### src/rtl/mpp_fetch.sv
// Instruction fetch stage for the mpp core: host-loaded program RAM, a program
// counter with stall/jump/halt handling, and one registered instruction per clock.
module mpp_fetch #(
  parameter int         DEPTH   = 16,
  parameter int         AW      = 4,
  parameter logic [7:0] HALT_OP = 8'hFF,
  parameter logic [7:0] NOP_OP  = 8'h00
) (
  input  logic          clk,
  input  logic          rst_n,
  input  logic          load_en,
  input  logic [AW-1:0] load_addr,
  input  logic [7:0]    load_data,
  input  logic          run,
  input  logic          stall,
  input  logic          jump_en,
  input  logic [AW-1:0] jump_addr,
  output logic [7:0]    instruction,
  output logic [AW-1:0] pc,
  output logic          running,
  output logic          halted
);

  typedef enum logic [1:0] {
    IDLE = 2'd0,
    RUN  = 2'd1,
    HALT = 2'd2
  } state_t;

  state_t     state;
  logic [7:0] mem [DEPTH];
  logic [7:0] word;

  assign word = mem[pc];

  // Program RAM is deliberately outside the reset domain so a program
  // survives a reset; the host may only write while not executing.
  always_ff @(posedge clk) begin
    if (load_en && (state != RUN)) begin
      mem[load_addr] <= load_data;
    end
  end

  // running/halted are updated alongside state so they decode it exactly.
  always_ff @(posedge clk or negedge rst_n) begin
    if (!rst_n) begin
      state       <= IDLE;
      pc          <= '0;
      instruction <= NOP_OP;
      running     <= 1'b0;
      halted      <= 1'b0;
    end else begin
      case (state)
        RUN: begin
          if (jump_en) begin
            pc          <= jump_addr;
            instruction <= NOP_OP;
          end else if (!stall) begin
            if (word == HALT_OP) begin
              // pc is left on the halt word so the host can see where it stopped.
              instruction <= NOP_OP;
              state       <= HALT;
              running     <= 1'b0;
              halted      <= 1'b1;
            end else begin
              instruction <= word;
              pc          <= pc + AW'(1);
            end
          end
        end
        IDLE, HALT: begin
          instruction <= NOP_OP;
          if (run) begin
            pc      <= '0;
            state   <= RUN;
            running <= 1'b1;
            halted  <= 1'b0;
          end
        end
        default: begin
          state       <= IDLE;
          pc          <= '0;
          instruction <= NOP_OP;
          running     <= 1'b0;
          halted      <= 1'b0;
        end
      endcase
    end
  end

endmodule

### config.mk
export PLATFORM = asap7
export DESIGN_NAME = mpp_fetch
export DESIGN_NICKNAME = d
export VERILOG_FILES = /design/src/rtl/mpp_fetch.sv
export SDC_FILE = /design/constraint.sdc
export NUM_CORES = 1
export LEC_CHECK = 0
export BUFFER_PORTS_ARGS = -buffer_cell BUFx3_ASAP7_75t_R
export CAP_MARGIN = 15
export CORE_MARGIN = 2
export CORE_UTILIZATION = 45
export CORNER = TC
export CTS_BUF_LIST = BUFx16f_ASAP7_75t_R
export CTS_CLUSTER_SIZE = 30
export DETAILED_ROUTE_END_ITERATION = 6
export PLACE_DENSITY_LB_ADDON = 0.05
export SYNTH_ARGS = -nofsm -noshare
export SYNTH_HDL_FRONTEND = slang
export SYNTH_SLANG_ARGS = --single-unit
### constraint.sdc
# times in ps, capacitances in fF
create_clock -name clk -period 540 [get_ports clk]
set_input_delay 108 -clock clk [delete_from_list [all_inputs] [get_ports clk]]
set_output_delay 108 -clock clk [all_outputs]
set_load 5 [all_outputs]
# [Word-level counts from Yosys, hierarchy flattened]
# Memory sizes are Yosys's and may differ from the RTL's.
# Cells that the tools add are included.
[word_totals] ram_bits=128 mem_count=1 register_bits=16
[classes] n_reduce_logical=5 eq_ne=10 add_sub_neg=1 n_mux=26
[memory_table] name="mem" depth=16 width=8 rd=1 rd_clocked_by_memory_dff=0 write_ports=1 line="31" rtl="logic [7:0] mem [DEPTH];"
[ops] cell="$mux 8" count=4
[ops] cell="$mux 4" count=4
[ops] cell="$mux 1" count=10
[ops] cell="$eq 8x8->1 const B" count=1
[ops] cell="$mux 2" count=4
[ops] cell="$ne 2x2->1 const B" count=4
[ops] cell="$pmux 4 s2" count=1
[ops] cell="$ne 3x3->1 const B" count=2
[ops] cell="$add 4x1->4 const B" count=1
[ops] cell="$pmux 1 s2" count=2
[ops] cell="$pmux 2 s2" count=1
[ops] cell="$reduce_and 4->1" count=1
[ops] cell="$reduce_and 3->1" count=1
[ops] cell="$eq 2x1->1 const B" count=1
[ops] cell="$eq 2x2->1 const B" count=1
[ops] cell="$logic_not 2->1" count=1
[ops] cell="$ne 2x1->1 const B" count=1
[ops] cell="$reduce_or 2->1" count=1
[ops] cell="$logic_and 1x1->1" count=1

# [Depth between registers and ports, before layout]
# Gate-level depths: netlist of run 1.
# An unclocked memory read counts as a cell.
[logic_depth] word_depth=6 ltp_mapped=10

# [Least setup slack after synthesis of run 1]
# Ideal clock, no wire load.
[synth_timing] kind="flip-flop to flip-flop" startpoint="register pc[0]" endpoint="register halted" stages_incl_launch_ff=11 synth_period_minus_slack_ps=379.2 path_slack_ps=160.8 t_arrival_ps=357.2 cell_sequence="DFFASRHQNx1 BUFx6f BUFx3 AND2x2 AO21x1 AO22x1 OR3x1 AO22x1 OR4x2 NOR2x1 AO32x1"
[synth_via] elab_chain_len=4
[synth_rtl] element="from (decl)" line="19" rtl="output logic [AW-1:0] pc,"
[synth_rtl] element="from (signal assigned)" line="56" rtl="pc <= jump_addr;"
[synth_rtl] element="from (signal assigned)" line="67" rtl="pc <= pc + AW'(1);"
[synth_rtl] element="$mem_v2 16x8"
[synth_rtl] element="$eq 8x8->1" line="59" rtl="if (word == HALT_OP) begin"
[synth_rtl] element="$ne 2x2->1 (no source line)"
[synth_rtl] element="$reduce_and 4->1 (no source line)"
[synth_rtl] element="to (signal assigned)" line="51" rtl="halted <= 1'b0;"
[synth_rtl] element="to (signal assigned)" line="64" rtl="halted <= 1'b1;"
[synth_rtl] element="to (signal assigned)" line="77" rtl="halted <= 1'b0;"
[synth_rtl] element="to (decl)" line="21" rtl="output logic halted"
# No other way between the ends.
# A chain may end at the register's enable or synchronous reset.

# [Final worst setup path of run 1]
# Same ends and word-level chain as after synthesis.

==> flow_summary.yaml, run 1 <==
outcome:
  status: "completed"
clock_tree:
  cts.sinks: 142
  cts_tree: "built"
  clock_path_buffers: 2
  insertion_delay_ps: 61
  ctsResizeCount: 0
  htreeDepth: 4
  clkTransAtPathRegs_ps: 12
  postCtsSetupRepairBufs: 0
  cts_made_buffers: 17
  root_buffer: "BUFx16f"
  holdBufCountCts: 0
worst_setup_path:
  crit_fanout: 67
  start_kind: "register"
  slowest_delay_ps: 64
  worstPathArrival_ps: 498
  critPathRequiredTime_ps: 578
  critPathKind: "reg2reg"
  crit_chain: "BUFx3, AND2x2, AO21x1, AO22x1, OR3x1, AO22x1, OR4x2, NOR2x1, AO32x1"
  reg2reg_depth: 9
  crit_path_end_kind: "register"
  cp_common_cell: "AO22x1"
  cp_slowest_cell: "BUFx3"
logic_synthesis:
  netlist_instances: 737
  synth.most_common_cell: "AO21x1"
  ys.flop_type: "DFFHQNx1"
  synth_top_area_frac: 0.389
  synthTopCellsByCount: "AO21x1, NOR2x1, DFFHQNx1, AND2x2, BUFx2"
  yosys-top-cells-area: "DFFHQNx1, AO21x1, NOR2x1"
  synth.avg_cell_area_sq_um: 0.130
  yosysWarnings: 1
  ys_seq_area_frac: 0.445
  synth_top_area_cell: "DFFHQNx1"
  synth-seq-cells: 142
  async_reset_ff_frac: 0.0986
  syn-cell-area_sq_um: 95.8
  synthDistinctLibCells: 28
grt:
  grt_use_total: 0.0715
  grt_pass1_vias: 5865
  overflow: 0
  grt_max_degree: 68
  grt_pass1_wl_um: 3140
flow_run:
  maxCapViolCount: 0
floorplan:
  placementRows: 53
  start_util: 0.461
  fp.dieW_um: 18.6
  dieArea_sq_um: 346
  die_h_um: 18.6
  core_area_sq_um: 208
  io_pins: 36
routing:
  dr.pass1.iters: 4
  routed_wl_um: 2030
  ant_nets: 0
  wire_per_inst_um: 2.33
  via_per_inst: 7.36
  drc: 0
  num_vias: 6421
  drt_iter0_markers: 83
cells_and_area:
  fillerInstances: 1066
  drive_above_1_share: 0.222
  multi_input_area_sq_um: 48.0
  nets: 775
  syn_to_final_growth_pct: 11.9
  seq_area_sq_um: 42.6
  num_antenna_cells: 0
sta:
  finalSetupTns_ps: 0
  slew_violations: 0
  finalHoldViolations: 0
  period_needed_ps: 460
  post-route-period-util: 0.852
  relSlewSlack: 0.427
  final-setup-viol-count: 0
  fmax_ghz: 2.17
  holdWs_ps: 47.2
  rsz0062_at_grt: "false"
  fin_worst_skew_ps: 6.60
  worstMarginPinSlew_ps: 183
place:
  io_buffers: 35
  dp_hpwl_um: 1340
  gp_congestion: 0.552
power_and_ir_drop:
  irDropWorstVdd_uv: 4390
  power_density_nw_per_um2: 16500
  power_mw: 1.76
  power.leakage_nw: 86.8
worst_hold_path:
  hold_class: "in2async"
[final cells by class]
class / instances / area share
Sequential cell: 142 / 0.397
Tap cell: 106 / 0.0288
Tie cell: 14 / 0.00571
Multi-Input combinational cell: 518 / 0.447
Inverter: 23 / 0.00992
Clock inverter: 12 / 0.0200
Clock buffer: 20 / 0.0598
Timing Repair Buffer: 37 / 0.0313
[routing by layer]
| metal | part of all wire | track usage | routed length (um) |
|---|---|---|---|
| M2 | 0.42 | 0.162 | 856 |
| M3 | 0.48 | 0.147 | 982 |
| M4 | 0.070 | 0.0198 | 143 |
| M5 | 0.023 | 0.0176 | 46 |
| M6 | 0 | 0 | 0 |
| M7 | 0 | 0 | 0 |
[cell usage in the layout (no fill, tap or decap), types with 2 or more instances in the layout]
master / instances
NOR2x1: 133
BUFx3: 36
OAI21x1: 3
INVx6: 2
TIEHIx1: 14
DFFASRHQNx1: 14
OA21x2: 3
OAI22x1: 8
INVx3: 3
INVx2: 2
AND2x2: 90
DFFHQNx1: 128
AND3x1: 8
AND4x1: 6
CKINVDCx5p33: 3
OR3x1: 23
AO21x1: 198
INVx1: 20
AO22x1: 37
AO32x1: 2
BUFx16f: 20
INVx5: 3
[worst max-delay path, delay by kind of cell, from the launching register on]
| family | cells | cell delay (ps) |
|---|---|---|
| AND/OR/NAND/NOR | 4 | 166 |
| AO/OA/AOI/OAI | 4 | 116 |
| flip-flops | 1 | 63 |
| buffers and inverters | 1 | 64 |
[power by group]
part	internal (mW)	total (mW)	leakage (nW)	switching, mW
Sequential	0.573	0.682	31.2	0.109
Combinational	0.369	0.652	43.7	0.283
Clock	0.267	0.430	11.9	0.163
[through the flow]
step / area, sq um / util / setup slack (ps) / instances
finish: 107 / 0.516 / 80.1 / 872
floorplan: 96.4 / - / 161 / 750
global route: 107 / 0.516 / 67.7 / 872
detailed placement: 98.7 / 0.475 / 93.9 / 840
CTS: 107 / 0.516 / 92.9 / 872
global placement: 98.7 / 0.475 / 97.9 / 840
[logic make-up (layout without fill, tap and decap cells)]
kind of cell	count (synthesis)	count (layout)	synth area share
buffers and inverters	76	92	0.0543
AO/OA/AOI/OAI	253	253	0.256
flip-flops	142	142	0.445
AND/OR/NAND/NOR	264	264	0.243
XOR/XNOR	1	1	0.00167
other	1	14	0.000456
[path summary, 6_finish.rpt]
kind	slack (ps)	start	end
worst max-delay path	80	pc[0]$_DFFE_PN0P_	halted$_DFFE_PN0P_
worst min-delay path	47	rst_n	instruction[0]$_DFFE_PN0P_
worst max register to register	80	pc[0]$_DFFE_PN0P_	halted$_DFFE_PN0P_
worst min register to register	57	instruction[3]$_DFFE_PN0P_	instruction[3]$_DFFE_PN0P_
max in group asynchronous	476	rst_n	pc[0]$_DFFE_PN0P_
min in group clk	57	instruction[3]$_DFFE_PN0P_	instruction[3]$_DFFE_PN0P_
[state kept, by name, summed over array words and instances (netlist names)]
signal,flops
halted,1
instruction,8
mem,128
pc,4
state,1
Note: power is estimated with default switching activity, not from simulation.
==> run 2: changes to the inputs <==
Settings changed: CORE_MARGIN 2 to 1.2.
==> run 2 against run 1 <==
  * Critical path type unchanged
  * Final area fell by 0.79%
  * Sequential cell count unchanged
  * Routed wire length up 0.39%
  * Cell count rose by 0.11%
  * Maximum frequency rose by 2.5%
  * Largest power group unchanged
==> flow_summary.yaml, run 2 (synthesized netlist as in run 1, its figures left out) <==
sta:
  period_needed_ps: 449
  finalSetupTns_ps: 0
  finalHoldViolations: 0
  worst_slack_ps: 91.3
  relSlewSlack: 0.488
  post-route-period-util: 0.831
  fin_worst_skew_ps: 6.07
  rsz0062_at_grt: "false"
  final-setup-viol-count: 0
  fmax_ghz: 2.23
  worstMarginPinSlew_ps: 164
  slew_violations: 0
  holdWs_ps: 48.4
cells_and_area:
  nets: 776
  syn_to_final_growth_pct: 11.0
  drive_above_1_share: 0.222
  final_common_cell: "AO21x1"
  fillerInstances: 1047
  num_antenna_cells: 0
  stdcell_area_sq_um: 106
  largest_reg_flops: 128
  final_cell_mix: "AO21x1, NOR2x1, DFFHQNx1"
  largest-register: "mem"
  post-route-util: 0.512
  stdcell_count: 873
  reg_top3: "mem (128), instruction (8), pc (4)"
place:
  gp_congestion: 0.580
  placed_area_sq_um: 98.7
  post-place-cells: 841
  dpl_worst_slack_ps: 90.7
  io_buffers: 35
  dp_hpwl_um: 1380
routing:
  num_vias: 6384
  wire_per_inst_um: 2.33
  drt_iter0_markers: 127
  dr.pass1.iters: 4
  drc: 0
  via_per_inst: 7.31
  ant_nets: 0
  routed_wl_um: 2040
worst_setup_path:
  critPathRequiredTime_ps: 581
  rr_startpoint: "pc[0]$_DFFE_PN0P_"
  crit_fanout: 67
  worstPathArrival_ps: 490
  r2r-end: "halted$_DFFE_PN0P_"
  critPathKind: "reg2reg"
  start_kind: "register"
  crit_path_end_kind: "register"
  reg2reg_depth: 9
  rrSetupSlack_ps: 91
power_and_ir_drop:
  irDropWorstVdd_uv: 4770
  power.leakage_nw: 86.0
  power_mw: 1.75
  power_density_nw_per_um2: 16400
clock_tree:
  clock_path_buffers: 2
  insertion_delay_ps: 60
  cts_made_buffers: 17
  htreeDepth: 4
  ctsResizeCount: 0
  cts.sinks: 142
  clkTransAtPathRegs_ps: 12
  holdBufCountCts: 0
  root_buffer: "BUFx16f"
  cts_tree: "built"
  postCtsSetupRepairBufs: 0
floorplan:
  placementRows: 53
  start_util: 0.461
  dieArea_sq_um: 289
  core_area_sq_um: 208
  fp.dieW_um: 17.0
  die_h_um: 17.0
  io_pins: 36
grt:
  overflow: 0
  grt_pass1_wl_um: 3140
  grt_max_degree: 68
  grt_pass1_vias: 5851
  grt_use_total: 0.0876
outcome:
  status: "completed"
worst_hold_path:
  hold_class: "in2async"
flow_run:
  maxCapViolCount: 0
-- run 2: changes by cell type in the layout (fill, tap and decap cells not counted), sizes merged --
cell     previous run  this run
CKINVDC             4         2
INV                31        33
BUF                57        58
-- run 2: critical path, cell delays in order, from the launching register on --
cell and delay (ps):
DFFASRHQNx1 63, BUFx3 71, AND2x2 46, AO21x1 22
AO22x1 27, OR3x1 36, AO22x1 35, OR4x2 56
NOR2x1 27, AO32x1 32
-- run 2: final cells by class --
type | instances | area, sq um | area share
clock buffer | 20 | 6.42 | 0.0603
clock inverter | 12 | 1.33 | 0.0125
inverter | 23 | 1.06 | 0.0100
multi-input combinational | 518 | 48.0 | 0.451
sequential | 142 | 42.6 | 0.401
tap | 106 | 3.09 | 0.0290
tie | 14 | 0.612 | 0.00575
timing repair buffer | 38 | 3.32 | 0.0312
-- run 2: power by group --
| part | leakage (nW) | internal, mW | switching [mW] | total [mW] |
|---|---|---|---|---|
| clock network | 11.2 | 0.261 | 0.148 | 0.409 |
| registers | 31.2 | 0.574 | 0.109 | 0.683 |
| logic | 43.6 | 0.368 | 0.291 | 0.659 |
-- run 2: metal layers --
layer	vias to the layer above	track usage	wire, um
M1	2517	-	-
M3	312	0.173	973
M4	51	0.0238	140
M2	3504	0.208	872
M5	0	0.0230	51
M6	0	0	0
M7	-	0	0
-- run 2: worst max-delay path by stage --
stage                                     to  slack, ps         startpoint
after floorplan           halted$_DFFE_PN0P_        161  pc[0]$_DFFE_PN0P_
after CTS                 halted$_DFFE_PN0P_         92  pc[0]$_DFFE_PN0P_
after detailed placement  halted$_DFFE_PN0P_         91  pc[0]$_DFFE_PN0P_
after global routing      halted$_DFFE_PN0P_         76  pc[0]$_DFFE_PN0P_
after global placement    halted$_DFFE_PN0P_         93  pc[0]$_DFFE_PN0P_
final                     halted$_DFFE_PN0P_         91  pc[0]$_DFFE_PN0P_
